$ cat src/rtl/fifo_refill_ctrl.sv
// Keeps the pixel line FIFO topped up from frame memory in fixed-length read bursts.
// Latency: request one cycle after free space is seen in IDLE; beats pass to the FIFO combinationally.
// Backpressure: no new burst without BURST_LEN free words; define REFILL_STATS_EN for burst_count.
module fifo_refill_ctrl #(
  parameter int DATA_WIDTH  = 16,
  parameter int ADDR_WIDTH  = 20,
  parameter int FIFO_SIZE   = 64,
  parameter int BURST_LEN   = 8,
  parameter int FRAME_WORDS = 307200,
  parameter int BASE_ADDR   = 0,
  parameter int SIZE_WIDTH  = $clog2(FIFO_SIZE + 1)
) (
  input  logic                  clk,
  input  logic                  reset,
  input  logic                  enable,
  input  logic                  frame_start,
  output logic                  mem_req,
  output logic [ADDR_WIDTH-1:0] mem_addr,
  input  logic                  mem_ack,
  input  logic                  mem_rdvalid,
  input  logic [DATA_WIDTH-1:0] mem_rddata,
  output logic                  fifo_wren,
  output logic [DATA_WIDTH-1:0] fifo_wrdata,
  input  logic                  fifo_wrdone,
  input  logic [SIZE_WIDTH-1:0] fifo_num_free,
  output logic                  busy,
  output logic                  overflow
`ifdef REFILL_STATS_EN
  ,
  output logic [15:0]           burst_count
`endif
);

  localparam int BEAT_W = (BURST_LEN > 1) ? $clog2(BURST_LEN) : 1;
  localparam logic [ADDR_WIDTH-1:0] BASE       = ADDR_WIDTH'(BASE_ADDR);
  localparam logic [ADDR_WIDTH:0]   FRAME_END  = (ADDR_WIDTH + 1)'(BASE_ADDR + FRAME_WORDS);
  localparam logic [BEAT_W-1:0]     LAST_BEAT  = BEAT_W'(BURST_LEN - 1);
  localparam logic [SIZE_WIDTH-1:0] BURST_FREE = SIZE_WIDTH'(BURST_LEN);

  typedef enum logic [1:0] {IDLE, REQ, DATA} state_t;

  state_t                state, state_nxt;
  logic [ADDR_WIDTH-1:0] addr, addr_nxt;
  logic [ADDR_WIDTH:0]   addr_step;
  logic [BEAT_W-1:0]     beat, beat_nxt;
  logic                  rewind_pend, rewind_nxt;
  logic                  burst_done;

  assign addr_step = {1'b0, addr} + (ADDR_WIDTH + 1)'(BURST_LEN);

  always_ff @(posedge clk) begin
    if (reset) begin
      state       <= IDLE;
      addr        <= BASE;
      beat        <= '0;
      rewind_pend <= 1'b0;
      overflow    <= 1'b0;
    end else begin
      state       <= state_nxt;
      addr        <= addr_nxt;
      beat        <= beat_nxt;
      rewind_pend <= rewind_nxt;
      if (fifo_wren && !fifo_wrdone)
        overflow <= 1'b1;
    end
  end

  always_comb begin
    state_nxt  = state;
    addr_nxt   = addr;
    beat_nxt   = beat;
    rewind_nxt = rewind_pend;
    burst_done = 1'b0;
    case (state)
      IDLE: begin
        if (frame_start)
          addr_nxt = BASE;
        else if (enable && fifo_num_free >= BURST_FREE)
          state_nxt = REQ;
      end
      REQ: begin
        // An ack in the same cycle as frame_start commits the burst; rewind after it.
        if (mem_ack) begin
          state_nxt = DATA;
          beat_nxt  = '0;
          if (frame_start)
            rewind_nxt = 1'b1;
        end else if (frame_start) begin
          state_nxt = IDLE;
          addr_nxt  = BASE;
        end
      end
      DATA: begin
        if (frame_start)
          rewind_nxt = 1'b1;
        if (mem_rdvalid) begin
          beat_nxt = beat + 1'b1;
          if (beat == LAST_BEAT) begin
            state_nxt  = IDLE;
            beat_nxt   = '0;
            burst_done = 1'b1;
            rewind_nxt = 1'b0;
            if (rewind_pend || frame_start || addr_step == FRAME_END)
              addr_nxt = BASE;
            else
              addr_nxt = addr_step[ADDR_WIDTH-1:0];
          end
        end
      end
      default: state_nxt = IDLE;
    endcase
  end

  assign mem_req     = (state == REQ);
  assign mem_addr    = addr;
  assign fifo_wren   = (state == DATA) && mem_rdvalid;
  assign fifo_wrdata = fifo_wren ? mem_rddata : '0;
  assign busy        = (state != IDLE);

`ifdef REFILL_STATS_EN
  always_ff @(posedge clk) begin
    if (reset || frame_start)
      burst_count <= '0;
    else if (burst_done && burst_count != 16'hFFFF)
      burst_count <= burst_count + 16'd1;
  end
`endif

endmodule

$ cat config.mk
export PLATFORM = asap7
export DESIGN_NAME = fifo_refill_ctrl
export DESIGN_NICKNAME = d
export VERILOG_FILES = /design/src/rtl/fifo_refill_ctrl.sv
export SDC_FILE = /design/constraint.sdc
export NUM_CORES = 1
export LEC_CHECK = 0
export ABC_AREA = 1
export ABC_CLOCK_PERIOD_IN_PS = 835
export BUFFER_PORTS_ARGS = -buffer_cell BUFx4_ASAP7_75t_R
export CORE_AREA = 1.5 1.5 7 11.2
export CORNER = TC
export DETAILED_ROUTE_END_ITERATION = 7
export DIE_AREA = 0 0 8.5 12.7
export MAX_ROUTING_LAYER = M5
export PLACE_DENSITY = 0.92
export SLEW_MARGIN = 20
export SYNTH_ARGS = -nofsm -noshare
export SYNTH_HDL_FRONTEND = slang
export SYNTH_SLANG_ARGS = --single-unit
$ cat constraint.sdc
# times in ps, capacitances in fF
create_clock -name clk -period 835 [get_ports clk]
set_clock_uncertainty 5 [all_clocks]
set_input_delay 125.25 -clock clk [delete_from_list [all_inputs] [get_ports clk]]
set_output_delay 125.25 -clock clk [all_outputs]
set_load 0.5 [all_outputs]
======== Word-level counts from Yosys, hierarchy flattened ========
Cells that the tools add are included.
word-level totals
  register bits ........................... 27
  input port bits ......................... 30
  word-level logic and storage cells ...... 56
cells by class
  $lt $le $gt $ge ......................... 1
  equality and inequality tests ........... 11
  add/subtract/negate cells ............... 2
  reduce and logical (&&, ||, !) cells .... 14
  mux-type cells .......................... 23
operators by type and width
  cell                   number
  $mux 20                5
  $pmux 20 s3            1
  $add 20x4->21 const B  1
  $eq 21x19->1 const B   1
  $mux 16                1
  $mux 2                 6
  $ne 2x2->1 const B     5
  $mux 3                 3
  $ge 7x4->1 const B     1
  $pmux 2 s3             1
  $pmux 3 s2             1
  $reduce_and 5->1       1
  $mux 1                 4
  $reduce_and 4->1       1
  $reduce_bool 2->1      2
  $add 3x1->3 const B    1
  $eq 3x3->1 const B     1
  $logic_and 1x1->1      3
  $ne 3x2->1 const B     1
  $reduce_and 3->1       1
  $reduce_bool 3->1      1
  $eq 2x1->1 const B     1
  $eq 2x2->1 const B     1
  $logic_not 2->1        1
  5 further kinds        6

======== Longest topological paths before layout ========
Gate-level depths: netlist of the first run.
  depth in word-level cells ............... 7
  depth in mapped cells ................... 14
  depth with buffers taken out ............ 12

======== Worst setup path before layout of the first run ========
OpenSTA, ideal clock, no wires.
  kind .................................... input -> register
  from .................................... in mem_rdvalid
  to ...................................... reg addr[6] (netlist: mem_addr[6])
  arrival ................................. 347.1 ps
  setup time .............................. 21.3 ps
  cell stages on the path ................. 9
  slack ................................... 461.6 ps
  cell sequence ........................... BUFx2 > AND3x1 > BUFx2 > AO22x1 > AND2x2 > INVx1 > NOR2x1 > XOR2x2 > NOR2x1
between the ends
  longest elaborated chain between the ends .. 2
RTL lines
  what                               RTL line  text
  from (decl)                        20        input logic mem_rdvalid,
  $ne 2x2->1 (no source line)        n/a
  $reduce_and 4->1 (no source line)  n/a
  to (signal assigned)               60        addr <= addr_nxt;
  to (decl)                          43        logic [ADDR_WIDTH-1:0] addr, addr_nxt;
Every way passes these cells.
A chain may end at the register's enable or synchronous reset.

======== Worst setup path in the final report of the first run ========
  from .................................... reg state[0]
  to ...................................... reg addr[6] (netlist: mem_addr[6])
between the ends
  longest elaborated chain between the ends .. 3
  elaborated cells between the ends (all ways) .. 9
  classes of those cells .................. eq/ne (5); mux (1); reduce/logical (3)
RTL lines
  what                                                                     RTL line  text
  from (decl)                                                              42        state_t state, state_nxt;
  from (signal assigned)                                                   59        state <= state_nxt;
  $eq 2x1->1 (tied with other cells)                                       74        case (state)
  $ne 2x2->1 (no source line) / $reduce_bool 3->1 (equally long branches)  n/a
  $reduce_and 4->1 (no source line)                                        n/a
Several ways; a longest one is shown, not always the timed one.

==> flow_summary_export.csv, run 1 <==
group,metric,value,unit
critical_path,rr_endpoint,"mem_addr[6]$_SDFFE_PP0P_",
pwr,p_leak,35.9,nW
critical_path,arrival,507,ps
final_layout,final_common_cell,"BUFx4",
global_route,grt_pass1_wl,934,um
route,routed_wl,581,um
flow_run,maxCapViolations,0,
critical_path,reg2regPathDepth,9,
hold_path,hp-start,"mem_addr[3]$_SDFFE_PP0P_",
synthesis,ys_seq_elements,24,
critical_path,worst_ep_required_time,869,ps
route,postRouteAntennaNets,0,
final_layout,register_area,7.00,um^2
global_route,grt.overflow.total,0,
placement,io_buffers,63,
cts,htree_levels,1,
synthesis,yosysWarnings,1,
floorplan,dieArea,108,um^2
route,m2_length,187,um
floorplan,initial_core_util,54.8,%
sta,setup_tns,0,ps
placement,gp_congestion,0.570,
synthesis,synth_area_leaders,"DFFHQNx1 25%, NOR2x1 8.7%, AOI21x1 7.4%, AND3x1 6.8%, NAND3x1 6.8%",
pwr,p_per_area,1960,mW/mm^2
synthesis,avgSynthCellArea,0.116,um^2
synthesis,ys_types,27,
run_status,status,"finished clean",
final_layout,multiInputGateArea,18.2,um^2
cts,clock_latency,51,ps
synthesis,synth_top_area_cell,"DFFHQNx1",
floorplan,die_x,8.50,um
cts,path_clk_slew,43,ps
synthesis,netlist_instances,244,
global_route,grt_usage,8.73,%
hold_path,min_to,"mem_addr[3]$_SDFFE_PP0P_",
cts,post-cts-setup-buffers,0,
cts,max-clock-path-buffers,2,
critical_path,r2r-start,"state[0]$_SDFFE_PP0P_",
synthesis,yosysTopAreaCellShare,24.8,%
global_route,grt_max_degree,20,
route,wl_m3,295,um
route,route.detailed.drc,0,
cts,hold_buffers,0,
route,wl_per_cell,1.57,um
sta,final_max_slew_viol_count,0,
critical_path,path_max_fanout,19,
sta,worst_pin_slew,122,ps
global_route,first_global_vias,2170,
floorplan,num_rows,35,
synthesis,synth.cell_area,28.3,um^2
route,firstDrtPassIters,2,
final_layout,fillers,265,
cts,cts_buffers,3,
critical_path,endpoint_kind,"flip-flop",
sta,fin_crit,474,ps
final_layout,fin_nets,332,
cts,cts_tree,"done",
final_layout,final_cell_mix,"63 x BUFx4, 36 x INVx1, 28 x NOR2x1",
cts,cts_root_buf,"BUFx2",
route,via_per_inst,5.72,
critical_path,critical_path_class,"reg2reg",
synthesis,ys_seq_area_share,24.8,%
sta,fin_crit_sh,56.7,%
sta,rsz0062_at_grt,"false",
cts,clkSinkCount,24,
floorplan,die_h,12.7,um
sta,hold_viol,0,
route,vias,2123,
final_layout,syn2layout_area_growth,27.7,%
placement,placed_cell_area,35.5,um^2
final_layout,antenna_cells,0,
final_layout,layout-drive-gt1-share,35.9,%
hold_path,whs_path_depth,1,
final_layout,stdcell_area,36.1,um^2
floorplan,coreArea,51.5,um^2
placement,hpwl,491,um
route,dr_wl_m4,75,um
hold_path,hold_path.class,"reg2reg",
sta,setup_viol,0,
cts,ctsResizeCount,0,
route,drt-initial-drc-count,62,
sta,relSlewSlack,61.8,%
sta,fmax,2110,MHz
pwr,peakVddDrop,0.00141,V
floorplan,pin_count,70,
critical_path,rrSetupSlack,361,ps
critical_path,start_kind,"flip-flop",
[synthesized netlist by cell type]
library cell and instances:
OA21x2 6, AOI21x1 18, OR4x1 1, OR2x2 2, AO32x1 1, OR3x1 5
NOR3x1 1, BUFx6f 2, AO21x1 16, OAI21x1 8, AND2x2 6, NAND2x2 8
BUFx12f 1, DFFHQNx1 24, INVx2 2, INVx1 36, XOR2x2 7, OA211x2 2
NOR2x1 28, BUFx2 11, NAND2x1 17, NAND3x1 12, NOR2x2 4, AO22x1 1
AND3x1 22, NAND3x2 2, TIELOx1 1
[how the worst max path moves through the flow]
stage | startpoint | endpoint | cells past startpoint
detailed placement | mem_rdvalid | mem_addr[6]$_SDFFE_PP0P_ | 8
CTS | state[0]$_SDFFE_PP0P_ | mem_addr[6]$_SDFFE_PP0P_ | 9
floorplan | mem_rdvalid | mem_addr[6]$_SDFFE_PP0P_ | 9
global placement | mem_rdvalid | mem_addr[6]$_SDFFE_PP0P_ | 8
global route | state[0]$_SDFFE_PP0P_ | mem_addr[6]$_SDFFE_PP0P_ | 9
finish | state[0]$_SDFFE_PP0P_ | mem_addr[6]$_SDFFE_PP0P_ | 9
[state kept, by name (all words and copies together) (netlist names)]
name and flops:
beat 3, mem_addr 17, overflow 1, rewind_pend 1
state 2
[metal layers]
| layer | part of all wire [%] | global-route usage [%] | vias to the layer above |
|---|---|---|---|
| M1 | - | - | 888 |
| M2 | 32 | 12.1 | 1103 |
| M3 | 51 | 14.2 | 115 |
| M4 | 13 | 3.76 | 17 |
| M5 | 3.8 | 2.55 | 0 |
| M6 | 0 | - | 0 |
| M7 | 0 | - | - |
[power breakdown]
group | switching, W | internal (W) | total (W) | leakage, nW
combinational | 0.00000997 | 0.00000844 | 0.0000184 | 30.3
sequential | 0.000000876 | 0.0000349 | 0.0000358 | 5.26
clock | 0.0000104 | 0.00000591 | 0.0000164 | 0.341
total | 0.0000213 | 0.0000493 | 0.0000706 | 35.9
[layout make-up]
class	instances	share of cell area, %
Timing Repair Buffer	65	18.6
Sequential cell	24	19.4
Inverter	38	4.69
Tap cell	70	5.66
Tie cell	3	0.364
Multi-Input combinational cell	167	50.3
Clock buffer	4	0.929
[kinds of logic after synthesis]
| group | count (synthesis) | synth area share [%] |
|---|---|---|
| buffers and inverters | 52 | 10.8 |
| xor gates and xnor gates | 7 | 3.97 |
| and+or+nand+nor | 108 | 40.8 |
| AOI/OAI and AO/OA | 52 | 19.6 |
| other | 1 | 0.155 |
| DFF | 24 | 24.8 |
[worst max-delay path, cell delays in order, from the launching register on]
cell      delay [ps]
DFFHQNx1          75
INVx1             23
NOR2x1            54
INVx1             38
AO22x1            76
AND2x2            84
INVx1             33
NOR2x1            22
XOR2x2            31
NOR2x1            12
[metrics by stage]
| step | worst slack [ps] | total power, W | hold slack [ps] | util (%) | std cells |
|---|---|---|---|---|---|
| floorplan | 462 | 0.0000502 | 56.2 | - | 246 |
| global placement | 354 | 0.0000554 | 58.4 | 68.8 | 365 |
| detailed placement | 352 | 0.0000556 | 59.9 | 68.8 | 365 |
| CTS | 363 | 0.0000705 | 58.2 | 69.4 | 369 |
| global route | 343 | 0.0000725 | 60.3 | 70.0 | 371 |
| finish | 361 | 0.0000706 | 57.7 | 70.0 | 371 |
No activity file was read; power rests on OpenSTA's default activity.
==> inputs of run 2 (changes only) <==
- ABC_CLOCK_PERIOD_IN_PS: 835 -> 470
- CORE_AREA: 1.5 1.5 7 11.2 -> 1.5 1.5 7.2 11.5
- DIE_AREA: 0 0 8.5 12.7 -> 0 0 8.7 13
- PLACE_DENSITY: 0.92 -> 0.87
- clock period: 835 -> 470 ps (I/O delays scaled with it)
==> flow_summary_export.csv, run 2 (same netlist as run 1, synthesis figures left out) <==
group,metric,value,unit
run_status,status,"finished clean",
sta,worst_pin_slew,110,ps
cts,clkSinkCount,24,
critical_path,rrSetupSlack,79,ps
final_layout,antenna_cells,0,
route,via_per_inst,5.63,
critical_path,critical_path_class,"reg2reg",
critical_path,r2r-start,"mem_addr[8]$_SDFFE_PP0P_",
route,vias,2107,
floorplan,pin_count,70,
final_layout,syn2layout_area_growth,27.9,%
final_layout,fillers,284,
final_layout,final_common_cell,"BUFx4",
final_layout,register_area,7.00,um^2
pwr,p_leak,35.8,nW
sta,final_max_slew_viol_count,0,
final_layout,multiInputGateArea,18.2,um^2
cts,cts_root_buf,"BUFx2",
critical_path,crit_path_start,"mem_addr[8]$_SDFFE_PP0P_",
cts,post-cts-setup-buffers,0,
sta,fin_crit_sh,83.2,%
sta,worst_slack,79.0,ps
critical_path,endpoint,"mem_addr[19]$_SDFFE_PP0P_",
cts,cts_buffers,3,
placement,place_ws,86.6,ps
hold_path,hold_path.class,"in2reg",
cts,hold_buffers,0,
sta,rsz0062_at_grt,"false",
route,routed_wl,581,um
final_layout,final_cell_mix,"63 x BUFx4, 36 x INVx1, 28 x NOR2x1",
critical_path,arrival,420,ps
route,m2_length,200,um
placement,io_buffers,63,
cts,htree_levels,1,
placement,hpwl,503,um
critical_path,worst_ep_required_time,499,ps
global_route,grt_pass1_wl,963,um
sta,relSlewSlack,65.7,%
critical_path,crit_cells,11,
pwr,p_per_area,3370,mW/mm^2
sta,setup_viol,0,
global_route,grt.overflow.total,0,
critical_path,endpoint_kind,"flip-flop",
route,dr_wl_m4,73,um
route,route.detailed.drc,0,
critical_path,critPathSlowestCell,"DFFHQNx1",
route,wl_per_cell,1.55,um
cts,clock_latency,50,ps
floorplan,dieArea,113,um^2
global_route,grt_usage,8.39,%
critical_path,reg2regPathDepth,11,
cts,path_clk_slew,41,ps
sta,hold_viol,0,
sta,setup_tns,0,ps
cts,cts_tree,"done",
floorplan,initial_core_util,51.3,%
cts,ctsResizeCount,0,
floorplan,die_x,8.70,um
floorplan,coreArea,55.1,um^2
route,wl_m3,287,um
critical_path,start_kind,"flip-flop",
critical_path,critPathBufInv,1,
route,drt-initial-drc-count,19,
final_layout,fin_nets,334,
final_layout,layout-drive-gt1-share,36.1,%
global_route,first_global_vias,2145,
critical_path,rr_endpoint,"mem_addr[19]$_SDFFE_PP0P_",
sta,hold_slack,42.8,ps
floorplan,die_h,13,um
global_route,grt_max_degree,19,
critical_path,cpLargestDelayFamily,"simple AND/OR/NAND/NOR gates",
pwr,peakVddDrop,0.00304,V
final_layout,largest_reg_flops,17,
cts,max-clock-path-buffers,2,
route,firstDrtPassIters,4,
flow_run,maxCapViolations,0,
sta,fmax,2560,MHz
placement,gp_congestion,0.587,
sta,fin_crit,391,ps
floorplan,num_rows,36,
route,postRouteAntennaNets,0,
critical_path,path_max_fanout,7,
critical_path,path_cells,"NOR2x2, NAND2x2, NOR2x2, XOR2x2, NOR2x1, NAND2x1, NOR2x1, AOI21x1, BUFx6f, NAND3x1, AOI21x1",
critical_path,critPathMaxStageDelay,85,ps
-- run 2: cell count changes in the layout (fill, tap and decap cells not counted) --
cell / delta
BUFx6f: -1
BUFx3: +3
BUFx4f: -1
-- run 2: through the flow --
stage	cell area (um^2)	utilization, %	total power, W	std cells
after floorplan	28.3	-	0.0000891	246
after global placement	35.9	65.2	0.0000998	371
after detailed placement	35.9	65.2	0.000100	371
after CTS	36.1	65.6	0.000122	374
after global routing	36.1	65.6	0.000125	374
final	36.1	65.6	0.000122	374
-- run 2: how the worst min path moves through the flow --
stage	start	end	slack [ps]	cells past startpoint
after global routing	reset	mem_addr[17]$_SDFFE_PP0P_	40	2
after floorplan	mem_addr[3]$_SDFFE_PP0P_	mem_addr[3]$_SDFFE_PP0P_	56	1
after CTS	reset	mem_addr[16]$_SDFFE_PP0P_	42	2
after global placement	mem_addr[3]$_SDFFE_PP0P_	mem_addr[3]$_SDFFE_PP0P_	58	1
after detailed placement	mem_addr[3]$_SDFFE_PP0P_	mem_addr[3]$_SDFFE_PP0P_	60	1
final	reset	mem_addr[9]$_SDFFE_PP0P_	43	2
-- run 2: layout make-up --
class | instances | share of cell area (%)
multi-input cells | 167 | 50.3
tie cells | 3 | 0.363
inverters | 38 | 4.68
well taps | 72 | 5.81
clock buffers | 3 | 0.605
flip-flops and latches | 24 | 19.4
repair buffers | 67 | 18.9
-- run 2: per-layer routing --
layer  global-route usage (%)  up-vias  part of all wire (%)
M1                          -      891                     -
M2                       11.6     1095                    34
M3                       13.6      104                    49
M4                       3.92       17                    13
M5                       2.24        0                   3.3
M6                          -        0                     0
M7                          -        -                     0
-- run 2: worst register-to-register path, stage delays in order, from the launching register on --
cell      delay (ps)
DFFHQNx1          85
NOR2x2            31
NAND2x2           23
NOR2x2            23
XOR2x2            44
NOR2x1            15
NAND2x1           15
NOR2x1            15
AOI21x1           49
BUFx6f            42
NAND3x1           14
AOI21x1           13
-- run 2: power by group --
group,internal (W),leakage [nW],switching [W]
registers,0.0000620,5.26,0.00000159
clock network,0.00000671,0.205,0.0000175
logic,0.0000157,30.3,0.0000181
total,0.0000844,35.8,0.0000372
